$ cat src/rtl/core_if_fetch_ctrl.sv
// Instruction-fetch sequencer: issues sequential word fetches within a prefetch
// window ahead of decode, and writes returned words into the IF shift buffer.
module core_if_fetch_ctrl #(
    parameter int unsigned DEPTH           = 2,
    parameter int unsigned MAX_OUTSTANDING = 2
) (
    input  logic                                 clk,
    input  logic                                 rest,
    input  logic                                 redirect,
    input  logic [31:0]                          redirect_pc,
    input  logic [31:0]                          cur_pc,
    output logic                                 bus_req,
    output logic [31:0]                          bus_addr,
    input  logic                                 bus_ack,
    input  logic                                 bus_rvalid,
    input  logic [31:0]                          bus_rdata,
    output logic                                 buf_write,
    output logic [31:0]                          buf_addr,
    output logic [31:0]                          buf_data,
    output logic                                 buf_clear,
    output logic [$clog2(MAX_OUTSTANDING+1)-1:0] outstanding
);

    localparam int unsigned OW      = $clog2(MAX_OUTSTANDING + 1);
    localparam logic [31:0] WINDOW  = 32'(DEPTH * 4);
    localparam logic [OW-1:0] MAX_OUT = OW'(MAX_OUTSTANDING);

    typedef enum logic [1:0] {
        IDLE  = 2'd0,
        RUN   = 2'd1,
        DRAIN = 2'd2
    } state_t;

    state_t        state_r, state_nxt_s;
    logic [31:0]   fetch_pc_r, fetch_pc_nxt_s;
    logic [31:0]   resp_pc_r, resp_pc_nxt_s;
    logic [OW-1:0] outst_r, outst_nxt_s;
    logic [OW-1:0] discard_r, discard_nxt_s;
    logic          wr_r, wr_nxt_s;
    logic [31:0]   wr_addr_r, wr_addr_nxt_s;
    logic [31:0]   wr_data_r, wr_data_nxt_s;
    logic          clear_r, clear_nxt_s;

    logic [31:0]   pc_al_s;
    logic          win_ok_s;
    logic          issue_s;
    logic          fire_s;
    logic          rsp_s;
    logic [OW-1:0] remain_s;

    // Window distance is modular so the check stays correct across address wrap.
    assign pc_al_s  = {redirect_pc[31:2], 2'b00};
    assign win_ok_s = (fetch_pc_r - cur_pc) < WINDOW;
    assign issue_s  = (state_r == RUN) && !redirect && (outst_r < MAX_OUT) && win_ok_s;
    assign fire_s   = issue_s && bus_ack;
    // A response with nothing outstanding is a protocol violation and is ignored.
    assign rsp_s    = bus_rvalid && (outst_r != {OW{1'b0}});
    assign remain_s = outst_r - (rsp_s ? OW'(1) : OW'(0));

    assign bus_req     = issue_s;
    assign bus_addr    = fetch_pc_r;
    assign buf_write   = wr_r;
    assign buf_addr    = wr_addr_r;
    assign buf_data    = wr_data_r;
    assign buf_clear   = clear_r;
    assign outstanding = outst_r;

    // Next-state, counter and buffer-write computation.
    always_comb begin
        state_nxt_s    = state_r;
        fetch_pc_nxt_s = fetch_pc_r;
        resp_pc_nxt_s  = resp_pc_r;
        outst_nxt_s    = outst_r;
        discard_nxt_s  = discard_r;
        wr_nxt_s       = 1'b0;
        wr_addr_nxt_s  = wr_addr_r;
        wr_data_nxt_s  = wr_data_r;
        clear_nxt_s    = 1'b0;
        case (state_r)
            IDLE: begin
                if (redirect) begin
                    fetch_pc_nxt_s = pc_al_s;
                    resp_pc_nxt_s  = pc_al_s;
                    clear_nxt_s    = 1'b1;
                    state_nxt_s    = RUN;
                end else begin
                    state_nxt_s = IDLE;
                end
            end
            RUN, DRAIN: begin
                if (redirect) begin
                    fetch_pc_nxt_s = pc_al_s;
                    resp_pc_nxt_s  = pc_al_s;
                    clear_nxt_s    = 1'b1;
                    outst_nxt_s    = remain_s;
                    if (remain_s == {OW{1'b0}}) begin
                        discard_nxt_s = {OW{1'b0}};
                        state_nxt_s   = RUN;
                    end else begin
                        discard_nxt_s = remain_s;
                        state_nxt_s   = DRAIN;
                    end
                end else if (state_r == RUN) begin
                    fetch_pc_nxt_s = fire_s ? (fetch_pc_r + 32'd4) : fetch_pc_r;
                    if (rsp_s) begin
                        wr_nxt_s      = 1'b1;
                        wr_addr_nxt_s = resp_pc_r;
                        wr_data_nxt_s = bus_rdata;
                        resp_pc_nxt_s = resp_pc_r + 32'd4;
                    end else begin
                        resp_pc_nxt_s = resp_pc_r;
                    end
                    case ({fire_s, rsp_s})
                        2'b10:   outst_nxt_s = outst_r + OW'(1);
                        2'b01:   outst_nxt_s = outst_r - OW'(1);
                        default: outst_nxt_s = outst_r;
                    endcase
                end else begin
                    if (rsp_s) begin
                        discard_nxt_s = discard_r - OW'(1);
                        outst_nxt_s   = outst_r - OW'(1);
                        if (discard_r == OW'(1)) begin
                            state_nxt_s = RUN;
                        end else begin
                            state_nxt_s = DRAIN;
                        end
                    end else begin
                        state_nxt_s = DRAIN;
                    end
                end
            end
            default: begin
                state_nxt_s = IDLE;
            end
        endcase
    end

    // State and registered-output update with synchronous reset.
    always_ff @(posedge clk) begin
        if (rest) begin
            state_r    <= IDLE;
            fetch_pc_r <= 32'd0;
            resp_pc_r  <= 32'd0;
            outst_r    <= {OW{1'b0}};
            discard_r  <= {OW{1'b0}};
            wr_r       <= 1'b0;
            wr_addr_r  <= 32'd0;
            wr_data_r  <= 32'd0;
            clear_r    <= 1'b0;
        end else begin
            state_r    <= state_nxt_s;
            fetch_pc_r <= fetch_pc_nxt_s;
            resp_pc_r  <= resp_pc_nxt_s;
            outst_r    <= outst_nxt_s;
            discard_r  <= discard_nxt_s;
            wr_r       <= wr_nxt_s;
            wr_addr_r  <= wr_addr_nxt_s;
            wr_data_r  <= wr_data_nxt_s;
            clear_r    <= clear_nxt_s;
        end
    end

endmodule

$ cat config.mk
export PLATFORM = ihp-sg13g2
export DESIGN_NAME = core_if_fetch_ctrl
export DESIGN_NICKNAME = d
export VERILOG_FILES = /design/src/rtl/core_if_fetch_ctrl.sv
export SDC_FILE = /design/constraint.sdc
export NUM_CORES = 1
export LEC_CHECK = 0
export BUFFER_PORTS_ARGS = -buffer_cell sg13g2_buf_2
export CORE_MARGIN = 24
export CORE_UTILIZATION = 35
export CTS_CLUSTER_SIZE = 8
export DETAILED_ROUTE_END_ITERATION = 10
export SYNTH_ARGS = -nofsm -noshare
export SYNTH_HDL_FRONTEND = slang
export SYNTH_SLANG_ARGS = --single-unit
$ cat constraint.sdc
create_clock -name clk -period 4.6 [get_ports clk]
set_input_delay 0.46 -clock clk [delete_from_list [all_inputs] [get_ports clk]]
set_output_delay 0.46 -clock clk [all_outputs]
set_load 0.005 [all_outputs]
==> impl_metrics.sql, run 1 <==
INSERT INTO impl_metrics (metric_group, metric, value, unit) VALUES
('worst_setup_path', 'type_of_the_worst_setup_path', 'reg2reg', ''),
('routing', 'drtPass1Iterations', '4', ''),
('clocking', 'ctsLongestPathBuffers', '3', ''),
('global_route', 'grt_start_max_net_pins', '17', ''),
('sta', 'maxSlewHeadroom', '0.7611', ''),
('routing', 'drt_wl_total', '49070', 'µm'),
('sta', 'worst_slew_pin_slew', '0.5991', 'ns'),
('logic_synthesis', 'yosys.area.top_type_share', '0.3474', ''),
('logic_synthesis', 'synth.most_common_cell', 'sg13g2_nand2_1', ''),
('logic_synthesis', 'syn-instance-count', '1417', ''),
('power_and_ir_drop', 'total_leakage_power', '1.888', 'µW'),
('power_and_ir_drop', 'vdd.ir_drop.worst', '6.387', 'mV'),
('logic_synthesis', 'ffs_latches_synth', '130', ''),
('sta', 'final-setup-viol-count', '0', ''),
('worst_setup_path', 'cp_data_required_time', '4.82', 'ns'),
('global_route', 'globalRoute.totalOverflow', '0', ''),
('clocking', 'tritoncts', 'done', ''),
('die', 'io_pins', '202', ''),
('logic_synthesis', 'synth_top_cell_by_area', 'sg13g2_dfrbpq_1', ''),
('die', 'placementRows', '59', ''),
('routing', 'post_drt_via_cell_ratio', '6.129', ''),
('clocking', 'cts_hold_buffers', '0', ''),
('place', 'detailed_place.area', '20650', 'µm²'),
('logic_synthesis', 'synth_area', '18330', 'µm²'),
('sta', 'fin_setup_tns', '0', 'ns'),
('clocking', 'total_clock_sinks', '130', ''),
('routing', 'dr_total_vias', '10843', ''),
('worst_setup_path', 'critPathArrivalTime', '3.79', 'ns'),
('die', 'dieArea', '76650', 'µm²'),
('logic_synthesis', 'syn_area_per_cell', '12.94', 'µm²'),
('die', 'chipHeight', '276.9', 'µm'),
('sta', 'max_fanout_violation_count', '1', ''),
('logic_synthesis', 'synthesis_warnings', '1', ''),
('clocking', 'number_of_clock_buffers_inserted_by_tritoncts', '49', ''),
('clocking', 'clock_tree.root_cell', 'sg13g2_buf_8', ''),
('finish', 'drive_gt1_frac', '0.1425', ''),
('place', 'finalWeightedCongestion', '0.5390', ''),
('place', 'numPortBuffers', '195', ''),
('clocking', 'cts.repair_timing.setup_buffer_count', '0', ''),
('global_route', 'grt_first_pass_wirelength', '73630', 'µm'),
('routing', 'drt_drc_violations_left', '0', ''),
('sta', 'grt_setup_unrepaired', 'no', ''),
('global_route', 'antenna_found_initial', '0', ''),
('run_status', 'status', 'finished, violations left', ''),
('global_route', 'grt_use_total', '0.08224', ''),
('worst_setup_path', 'end_kind', 'flop', ''),
('sta', 'fmax', '280.5', 'MHz'),
('finish', 'finish.instance_area', '22160', 'µm²'),
('clocking', 'post_cts_resized', '0', ''),
('sta', 'worst_clk_skew', '0.007046', 'ns'),
('clocking', 'worst_setup_hold_path_clk_slew', '0.03', 'ns'),
('logic_synthesis', 'synth.top_cells.by_count', 'sg13g2_nand2_1 (219), sg13g2_a21oi_1 (157), sg13g2_o21ai_1 (146)', ''),
('sta', 'hold_violations', '0', ''),
('finish', 'design.final.nets', '1870', ''),
('sta', 'finalCritPeriodShare', '0.7751', ''),
('die', 'num_tap_cells', '0', ''),
('finish', 'syn_to_final_growth', '20.91', '%'),
('power_and_ir_drop', 'powerDensity', '160.5', 'nW/µm²'),
('logic_synthesis', 'ys_top_cells_by_area', 'sg13g2_dfrbpq_1 (35%), sg13g2_nand2_1 (8.7%), sg13g2_a21oi_1 (7.8%)', ''),
('die', 'design.core.area', '50960', 'µm²'),
('worst_setup_path', 'setup.worst_path.start', 'bus_addr[10]', ''),
('logic_synthesis', 'synth.distinct_cells', '37', ''),
('clocking', 'cts_max_level', '5', ''),
('worst_setup_path', 'cp-start-kind', 'flop', ''),
('clocking', 'clock_latency_late_sink', '0.37', 'ns'),
('die', 'dieWidth', '276.9', 'µm'),
('sta', 'min_period', '3.566', 'ns'),
('global_route', 'via_count_of_the_first_global_routing_pass', '10722', ''),
('logic_synthesis', 'yosysSeqAreaShare', '0.3474', ''),
('die', 'start_util', '0.3597', ''),
('sta', 'slew_viol_final', '0', ''),
('routing', 'route.detailed.wl_per_inst', '27.74', 'µm'),
('routing', 'detail_route.iter0.violations', '651', ''),
('worst_setup_path', 'crit_path_max_fanout', '7', ''),
('logic_synthesis', 'synth_ff_type', 'sg13g2_dfrbpq_1', ''),
('routing', 'drt.antenna.violating_nets', '0', ''),
('flow_run', 'cap_viol_max_count', '0', ''),
('hold_path', 'min-delay-path-class', 'in2reg', ''),
('worst_setup_path', 'worst_r2r_startpoint', 'bus_addr[10]', ''),
('run_status', 'violations', 'fanout limit', ''),
('hold_path', 'min-delay-start', 'bus_rdata[22]', ''),
('place', 'detailedPlacementHpwl', '40370', 'µm'),
('finish', 'antenna_cells_inserted', '0', '');
-- worst max-delay path: stages (launching register included) --
cell,delay (ns)
sg13g2_dfrbpq_1,0.29
sg13g2_xor2_1,0.32
sg13g2_nor4_1,0.12
sg13g2_and4_1,0.13
sg13g2_a221oi_1,0.47
sg13g2_a21o_1,0.17
sg13g2_nand4_1,0.20
sg13g2_a22oi_1,0.20
sg13g2_xor2_1,0.12
sg13g2_nor3_1,0.11
sg13g2_nand4_1,0.48
sg13g2_nand2_1,0.36
sg13g2_buf_1,0.21
sg13g2_o21ai_1,0.07
sg13g2_a221oi_1,0.16
-- final cells by class --
| class | count | area, µm² |
|---|---|---|
| clock buffer | 49 | 1504 |
| clock inverter | 2 | 10.89 |
| fill | 3277 | 28790 |
| inverter | 45 | 244.9 |
| multi-input combinational | 1104 | 10490 |
| sequential | 130 | 6369 |
| tie | 134 | 972.5 |
| timing repair buffer | 305 | 2571 |
-- layout by cell type, fill, tap and decap left out, types with 45 or more instances in the layout --
master / Yosys / routed
sg13g2_buf_1: 102 / 108
sg13g2_tiehi: 1 / 130
sg13g2_nor2_1: 88 / 88
sg13g2_dfrbpq_1: 130 / 130
sg13g2_o21ai_1: 146 / 146
sg13g2_a21oi_1: 157 / 157
sg13g2_nor3_1: 45 / 45
sg13g2_inv_1: 45 / 47
sg13g2_nand2b_1: 55 / 55
sg13g2_nand2_1: 219 / 219
sg13g2_nor2b_1: 49 / 49
sg13g2_buf_2: 19 / 197
-- sequential cells by signal (all words and copies together), names as in the netlist --
signal and flops:
buf_data 32, resp_pc_r 30, buf_clear 1, bus_addr 30, buf_write 1, outstanding 2
discard_r 2, buf_addr 30, state_r 2
-- power breakdown --
part / internal, µW / switching, µW / total [µW]
sequential: 1590 / 38.9 / 1620
combinational: 181 / 282 / 463
clock: 1030 / 436 / 1470
total: 2800 / 758 / 3560
-- cells by family (layout without fill, tap and decap cells) --
family,Yosys count,after routing,share of synthesized area
other,2,134,0.0007919
DFF,130,130,0.3474
muxes,13,13,0.01287
AOI/OAI and AO/OA,396,396,0.2148
and+or+nand+nor,657,657,0.3146
buffers and inverters,181,401,0.07939
xor gates and xnor gates,38,38,0.03009
-- worst paths after layout --
path | to | slack (ns) | cells after the start
max | bus_addr[18] | 1.03 | 14
min | buf_data[22] | 0.26 | 3
max reg2reg | bus_addr[18] | 1.03 | 14
min reg2reg | buf_data[27] | 0.29 | 2
-- per-stage QoR --
stage / power (µW) / cells / worst slack (ns) / hold WS (ns) / util
after global routing: 3690 / 1769 / 0.7824 / 0.2355 / 0.4350
final: 3557 / 1769 / 1.034 / 0.2641 / 0.4350
after floorplan: 1950 / 1549 / 1.890 / 0.2703 / -
after CTS: 3566 / 1769 / 1.148 / 0.2384 / 0.4350
after global placement: 2083 / 1718 / 0.8767 / 0.2839 / 0.4052
after detailed placement: 2090 / 1718 / 0.8596 / 0.2892 / 0.4052
-- routing by layer --
metal / wire [µm] / share of wire / up-vias / GRT usage
Metal1: - / - / 5577 / -
Metal2: 25950 / 0.53 / 4961 / 0.2053
Metal4: 1873 / 0.038 / 0 / 0.001789
Metal3: 21250 / 0.43 / 305 / 0.1296
Metal5: 0 / 0 / - / 0
No activity file was read; power rests on OpenSTA's default activity.
==> inputs of run 2 (changes only) <==
- ABC_AREA: default -> 1
- clock period: 4.6 -> 3.1 ns (I/O delays scaled with it)
==> run 2 against run 1 <==
Net effect: die area shrank 14%; the flow finishes with violations (fanout limit, setup timing); final cell count shrank 9.6%; combinational power grew 76%; fmax grew 15%.
==> impl_metrics.sql, run 2 <==
INSERT INTO impl_metrics (metric_group, metric, value, unit) VALUES
('run_status', 'status', 'finished, violations left', ''),
('run_status', 'violations', 'fanout limit, setup timing', ''),
('clocking', 'clock_tree.root_cell', 'sg13g2_buf_8', ''),
('die', 'io_pins', '202', ''),
('finish', 'n_fill_cell', '2642', ''),
('finish', 'final_cell_mix', 'sg13g2_buf_2 (203), sg13g2_inv_1 (168), sg13g2_a21oi_1 (158), sg13g2_nand2_1 (150), sg13g2_tiehi (130)', ''),
('routing', 'post_drt_via_cell_ratio', '5.283', ''),
('logic_synthesis', 'synth.most_common_cell', 'sg13g2_nand2_1', ''),
('logic_synthesis', 'synth_ff_type', 'sg13g2_dfrbpq_1', ''),
('sta', 'hold_violations', '0', ''),
('power_and_ir_drop', 'total_leakage_power', '1.506', 'µW'),
('routing', 'routedLengthmetal2', '18410', 'µm'),
('logic_synthesis', 'yosysSeqAreaShare', '0.4165', ''),
('clocking', 'number_of_clock_buffers_inserted_by_tritoncts', '49', ''),
('hold_path', 'min-delay-path-class', 'in2reg', ''),
('routing', 'drt.antenna.violating_nets', '0', ''),
('logic_synthesis', 'ffs_latches_synth', '130', ''),
('global_route', 'grt_first_pass_wirelength', '54890', 'µm'),
('routing', 'drt_drc_violations_left', '0', ''),
('global_route', 'grt_use_total', '0.07235', ''),
('power_and_ir_drop', 'vdd.ir_drop.worst', '3.066', 'mV'),
('worst_setup_path', 'end_kind', 'flop', ''),
('die', 'num_tap_cells', '0', ''),
('logic_synthesis', 'synth_top_cell_by_area', 'sg13g2_dfrbpq_1', ''),
('place', 'place_worst_setup_slack', '-0.2237', 'ns'),
('sta', 'final_critical_path_setup_slack', '-0.009944', 'ns'),
('power_and_ir_drop', 'powerDensity', '271.4', 'nW/µm²'),
('worst_setup_path', 'type_of_the_worst_setup_path', 'reg2reg', ''),
('routing', 'route.detailed.wl_per_inst', '22.98', 'µm'),
('worst_setup_path', 'crit_slowest_cell', 'sg13g2_dfrbpq_2', ''),
('finish', 'syn_to_final_growth', '32.30', '%'),
('worst_setup_path', 'cp_data_required_time', '3.33', 'ns'),
('logic_synthesis', 'yosys.area.top_type_share', '0.4165', ''),
('clocking', 'tritoncts', 'done', ''),
('logic_synthesis', 'syn_area_per_cell', '13.09', 'µm²'),
('sta', 'slew_viol_final', '0', ''),
('sta', 'finalCritPeriodShare', '1.003', ''),
('clocking', 'cts_max_level', '5', ''),
('logic_synthesis', 'synth.top_cells.by_count', 'sg13g2_nand2_1 (175), sg13g2_inv_1 (169), sg13g2_a21oi_1 (159)', ''),
('worst_setup_path', 'crit_path_max_fanout', '8', ''),
('finish', 'area_occupied_by_multi_input_gates', '7279', 'µm²'),
('sta', 'max_fanout_violation_count', '1', ''),
('logic_synthesis', 'synthesis_warnings', '1', ''),
('power_and_ir_drop', 'power', '5489', 'µW'),
('die', 'chipHeight', '257.0', 'µm'),
('finish', 'final_core_utilization', '0.4746', ''),
('sta', 'grt_setup_unrepaired', 'yes', ''),
('clocking', 'worst_setup_hold_path_clk_slew', '0.02', 'ns'),
('logic_synthesis', 'synth.distinct_cells', '32', ''),
('global_route', 'globalRoute.totalOverflow', '0', ''),
('sta', 'maxSlewHeadroom', '0.8381', ''),
('die', 'dieArea', '66050', 'µm²'),
('die', 'placementRows', '54', ''),
('clocking', 'ctsLongestPathBuffers', '3', ''),
('routing', 'detail_route.iter0.violations', '368', ''),
('routing', 'metal3WireLength', '17580', 'µm'),
('routing', 'dr_total_vias', '8453', ''),
('place', 'detailedPlacementHpwl', '29990', 'µm'),
('sta', 'final-setup-viol-count', '2', ''),
('finish', 'seq_area', '6378', 'µm²'),
('sta', 'worst_slew_pin_slew', '0.4061', 'ns'),
('die', 'dieWidth', '257.0', 'µm'),
('place', 'numPortBuffers', '195', ''),
('die', 'start_util', '0.3587', ''),
('global_route', 'via_count_of_the_first_global_routing_pass', '8503', ''),
('sta', 'worst_clk_skew', '0.009313', 'ns'),
('place', 'finalWeightedCongestion', '0.5850', ''),
('worst_setup_path', 'cp-start-kind', 'flop', ''),
('die', 'design.core.area', '42620', 'µm²'),
('global_route', 'grt_start_max_net_pins', '17', ''),
('flow_run', 'cap_viol_max_count', '0', ''),
('logic_synthesis', 'ys_top_cells_by_area', 'sg13g2_dfrbpq_1 (42%), sg13g2_a21oi_1 (9.4%), sg13g2_nand2_1 (8.3%)', ''),
('global_route', 'antenna_found_initial', '0', ''),
('logic_synthesis', 'syn-instance-count', '1168', ''),
('sta', 'fmax', '321.5', 'MHz'),
('routing', 'drt_wl_total', '36760', 'µm'),
('clocking', 'total_clock_sinks', '130', ''),
('routing', 'drtPass1Iterations', '4', ''),
('sta', 'min_period', '3.110', 'ns'),
('worst_setup_path', 'slowest_delay', '0.21', 'ns'),
('clocking', 'clock_latency_late_sink', '0.37', 'ns'),
('worst_setup_path', 'critical-path-top-cell-by-count', 'sg13g2_nand2_2', ''),
('finish', 'commonest_non_fill_non_tap_cell_in_the_layout', 'sg13g2_buf_2', ''),
('finish', 'drive_gt1_frac', '0.2456', ''),
('worst_setup_path', 'critPathArrivalTime', '3.34', 'ns'),
('finish', 'antenna_cells_inserted', '0', ''),
('finish', 'design.final.nets', '1701', ''),
('routing', 'routed-wl-metal4', '773', 'µm'),
('logic_synthesis', 'synth_area', '15290', 'µm²'),
('finish', 'largest_register_ffs', '32', '');
==> run 2: timing repair <==
action | in CTS | in global routing
setup buffers | 6 | 12
hold buffers | 0 | 0
gates resized for setup | 14 | 60
setup endpoints to repair | 6 | 37
pin swaps | 8 | 24
==> run 2: final timing paths <==
path / startpoint / to / slack [ns] / depth (start not counted)
hold reg to reg: buf_data[8] / buf_data[8] / 0.28 / 2
hold / removal: bus_rdata[3] / buf_data[3] / 0.14 / 3
setup / recovery: bus_addr[2] / bus_addr[8] / -0.01 / 34
setup reg to reg: bus_addr[2] / bus_addr[8] / -0.01 / 34
==> run 2: cell families (layout without fill, tap and decap cells) <==
kind of cell | after synthesis | after routing | synth area share
buffers and inverters | 248 | 548 | 0.1156
DFF | 130 | 130 | 0.4165
xor gates and xnor gates | 26 | 26 | 0.02468
and+or+nand+nor | 442 | 442 | 0.2392
other | 2 | 134 | 0.0009494
AOI/OAI and AO/OA | 320 | 320 | 0.2030
==> run 2: area by class of cell <==
| class | count | area share |
|---|---|---|
| multi-input combinational | 788 | 0.3599 |
| clock buffer | 49 | 0.07436 |
| tie | 134 | 0.04808 |
| timing repair buffer | 311 | 0.1492 |
| inverter | 186 | 0.05274 |
| sequential | 130 | 0.3153 |
| clock inverter | 2 | 0.0005382 |
==> run 2: metal layers <==
metal	vias to the layer above	GRT usage	share of wire
Metal3	112	0.1277	0.48
Metal4	0	0.001386	0.021
Metal5	-	0	0
Metal1	4638	-	-
Metal2	3703	0.1635	0.50
==> run 2: metrics by stage <==
stage	instance area (µm²)	std cells	TNS [ns]	hold slack, ns
finish	20230	1600	-0.01962	0.1440
global route	20230	1600	-10.20	0.1039
CTS	19750	1590	-0.03047	0.1012
detailed placement	18120	1533	-2.193	0.2778
global placement	18110	1532	-0.2487	0.2742
floorplan	16250	1300	0	0.2725
==> run 2: power by group <==
group / switching [µW] / internal [µW] / total [µW]
Combinational: 479 / 334 / 813
Sequential: 71.9 / 2450 / 2530
Clock: 620 / 1530 / 2150
==> run 2: critical path, delay by kind of cell, from the launching register on <==
family,cells,cell delay (ns)
DFF,1,0.21
buffers and inverters,4,0.40
AOI/OAI and AO/OA,2,0.15
and+or+nand+nor,28,2.23
==> inputs of run 3 (changes only) <==
- REMOVE_ABC_BUFFERS: default -> 1
==> run 3 against run 2 <==
Net effect: the run still ends with fanout limit, setup timing unresolved; non-clock buffer count is 37 higher; via count is 1.6% higher; clock skew is 0.014 ns higher; clock-buffer cell count stayed put; first-iteration DRC count is 39% higher; sequential power hardly changed; final area is 1.2% higher; combinational power hardly changed.
==> impl_metrics.sql, run 3 (synthesis gave the netlist of run 2 again) <==
INSERT INTO impl_metrics (metric_group, metric, value, unit) VALUES
('run_status', 'status', 'finished, violations left', ''),
('run_status', 'violations', 'fanout limit, setup timing', ''),
('die', 'design.core.area', '42620', 'µm²'),
('sta', 'max_fanout_violation_count', '1', ''),
('power_and_ir_drop', 'vdd.ir_drop.worst', '4.207', 'mV'),
('finish', 'final_cell_mix', 'sg13g2_buf_2 (198), sg13g2_inv_1 (165), sg13g2_a21oi_1 (158), sg13g2_nand2_1 (154), sg13g2_buf_1 (137)', ''),
('finish', 'final-instance-count-excl-fill', '1637', ''),
('worst_setup_path', 'slowest_delay', '0.19', 'ns'),
('clocking', 'clock_tree.root_cell', 'sg13g2_buf_8', ''),
('place', 'detailed_place.area', '18300', 'µm²'),
('sta', 'worst_clk_skew', '0.02311', 'ns'),
('worst_setup_path', 'cp_data_required_time', '2.79', 'ns'),
('sta', 'grt_setup_unrepaired', 'yes', ''),
('routing', 'drt_drc_violations_left', '0', ''),
('finish', 'syn_to_final_growth', '33.83', '%'),
('die', 'placementRows', '54', ''),
('global_route', 'globalRoute.totalOverflow', '0', ''),
('die', 'start_util', '0.3587', ''),
('global_route', 'grt_first_pass_wirelength', '56380', 'µm'),
('finish', 'antenna_cells_inserted', '0', ''),
('finish', 'commonest_non_fill_non_tap_cell_in_the_layout', 'sg13g2_buf_2', ''),
('worst_setup_path', 'critical-path-top-cell-by-count', 'sg13g2_nand2_2', ''),
('worst_setup_path', 'crit_path_max_fanout', '3', ''),
('routing', 'drt_wl_total', '37980', 'µm'),
('worst_setup_path', 'type_of_the_worst_setup_path', 'reg2out', ''),
('sta', 'fmax', '314.4', 'MHz'),
('sta', 'final_critical_path_setup_slack', '-0.08026', 'ns'),
('routing', 'route.detailed.wl_per_inst', '23.20', 'µm'),
('routing', 'drt.antenna.violating_nets', '0', ''),
('finish', 'finish.instance_area', '20460', 'µm²'),
('die', 'io_pins', '202', ''),
('worst_setup_path', 'end_kind', 'output port', ''),
('sta', 'fin_hold_ws', '0.1370', 'ns'),
('sta', 'final-setup-viol-count', '1', ''),
('clocking', 'ctsLongestPathBuffers', '3', ''),
('die', 'dieArea', '66050', 'µm²'),
('die', 'num_tap_cells', '0', ''),
('global_route', 'via_count_of_the_first_global_routing_pass', '8456', ''),
('finish', 'largest_register_ffs', '32', ''),
('finish', 'design.final.nets', '1738', ''),
('worst_setup_path', 'cp-start-kind', 'flop', ''),
('die', 'dieWidth', '257.0', 'µm'),
('clocking', 'total_clock_sinks', '130', ''),
('hold_path', 'min-delay-path-class', 'in2reg', ''),
('place', 'place.detailed.instances', '1553', ''),
('worst_setup_path', 'crit_slowest_cell', 'sg13g2_dfrbpq_2', ''),
('worst_setup_path', 'critPathArrivalTime', '2.87', 'ns'),
('power_and_ir_drop', 'total_leakage_power', '1.486', 'µW'),
('routing', 'dr_total_vias', '8587', ''),
('power_and_ir_drop', 'powerDensity', '269.6', 'nW/µm²'),
('sta', 'finalCritPeriodShare', '1.026', ''),
('flow_run', 'cap_viol_max_count', '0', ''),
('finish', 'n_fill_cell', '2660', ''),
('routing', 'post_drt_via_cell_ratio', '5.246', ''),
('global_route', 'antenna_found_initial', '0', ''),
('die', 'chipHeight', '257.0', 'µm'),
('sta', 'min_period', '3.180', 'ns'),
('clocking', 'cts_max_level', '5', ''),
('global_route', 'grt_use_total', '0.07413', ''),
('place', 'detailedPlacementHpwl', '30550', 'µm'),
('clocking', 'number_of_clock_buffers_inserted_by_tritoncts', '49', ''),
('place', 'numPortBuffers', '195', ''),
('sta', 'worst_slew_pin_slew', '0.2713', 'ns'),
('global_route', 'grt_start_max_net_pins', '17', ''),
('clocking', 'clock_latency_late_sink', '0.38', 'ns'),
('finish', 'drive_gt1_frac', '0.2321', ''),
('clocking', 'tritoncts', 'done', ''),
('sta', 'slew_viol_final', '0', ''),
('routing', 'drtPass1Iterations', '4', ''),
('sta', 'hold_violations', '0', ''),
('routing', 'detail_route.iter0.violations', '512', ''),
('clocking', 'worst_setup_hold_path_clk_slew', '0.03', 'ns'),
('place', 'finalWeightedCongestion', '0.5765', ''),
('finish', 'final_core_utilization', '0.4801', ''),
('power_and_ir_drop', 'power', '5517', 'µW'),
('sta', 'maxSlewHeadroom', '0.8918', '');
[run 3: cell types whose count changed in the layout (fill, tap and decap cells not counted), sizes merged]
cell,before,now
buf,360,397
[run 3: area by class of cell]
| cell class | instances | area (µm²) | share of cell area |
|---|---|---|---|
| timing repair buffer | 348 | 3271 | 0.1599 |
| multi-input combinational | 788 | 7258 | 0.3547 |
| inverter | 186 | 1072 | 0.05240 |
| clock buffer | 49 | 1504 | 0.07351 |
| sequential | 130 | 6374 | 0.3115 |
| clock inverter | 2 | 10.89 | 0.0005320 |
| tie | 134 | 972.5 | 0.04753 |
[run 3: final timing paths]
path                startpoint           end  slack [ns]  depth (start not counted)
setup reg to reg   bus_addr[2]  bus_addr[27]        0.02                         39
hold / removal    bus_rdata[4]   buf_data[4]        0.14                          3
setup / recovery   bus_addr[2]       bus_req       -0.08                         33
hold reg to reg    buf_data[2]   buf_data[2]        0.28                          2
[run 3: per-layer routing]
| layer | global-route usage | wire [µm] | up-vias | share of wire |
|---|---|---|---|---|
| Metal1 | - | - | 4704 | - |
| Metal4 | 0.0006600 | 673 | 0 | 0.018 |
| Metal5 | 0 | 0 | - | 0 |
| Metal3 | 0.1221 | 17170 | 101 | 0.45 |
| Metal2 | 0.1793 | 20140 | 3782 | 0.53 |
[run 3: worst max-delay path, delay by kind of cell (launching register included)]
kind	cells	cell delay (ns)
and+or+nand+nor	30	2.06
DFF	1	0.19
buffers and inverters	2	0.16
xor gates and xnor gates	1	0.08
[run 3: stage by stage]
step / setup WS (ns) / setup TNS, ns
finish: -0.08026 / -0.08026
CTS: -0.06972 / -0.1921
global placement: -0.08503 / -1.485
detailed placement: -0.1582 / -3.561
global route: -0.3748 / -10.30
floorplan: -0.1920 / -4.731
[run 3: timing repair]
item / CTS / global route
setup buffers: 5 / 30
pin swaps: 7 / 21
endpoints found under the setup margin: 1 / 38
hold buffers: 0 / 0
resized for setup: 23 / 35
[run 3: where the power goes]
| group | switching (µW) | total [µW] | internal, µW |
|---|---|---|---|
| Clock | 655 | 2190 | 1530 |
| Combinational | 481 | 813 | 331 |
| Sequential | 64.8 | 2520 | 2450 |
| Total | 1200 | 5520 | 4310 |
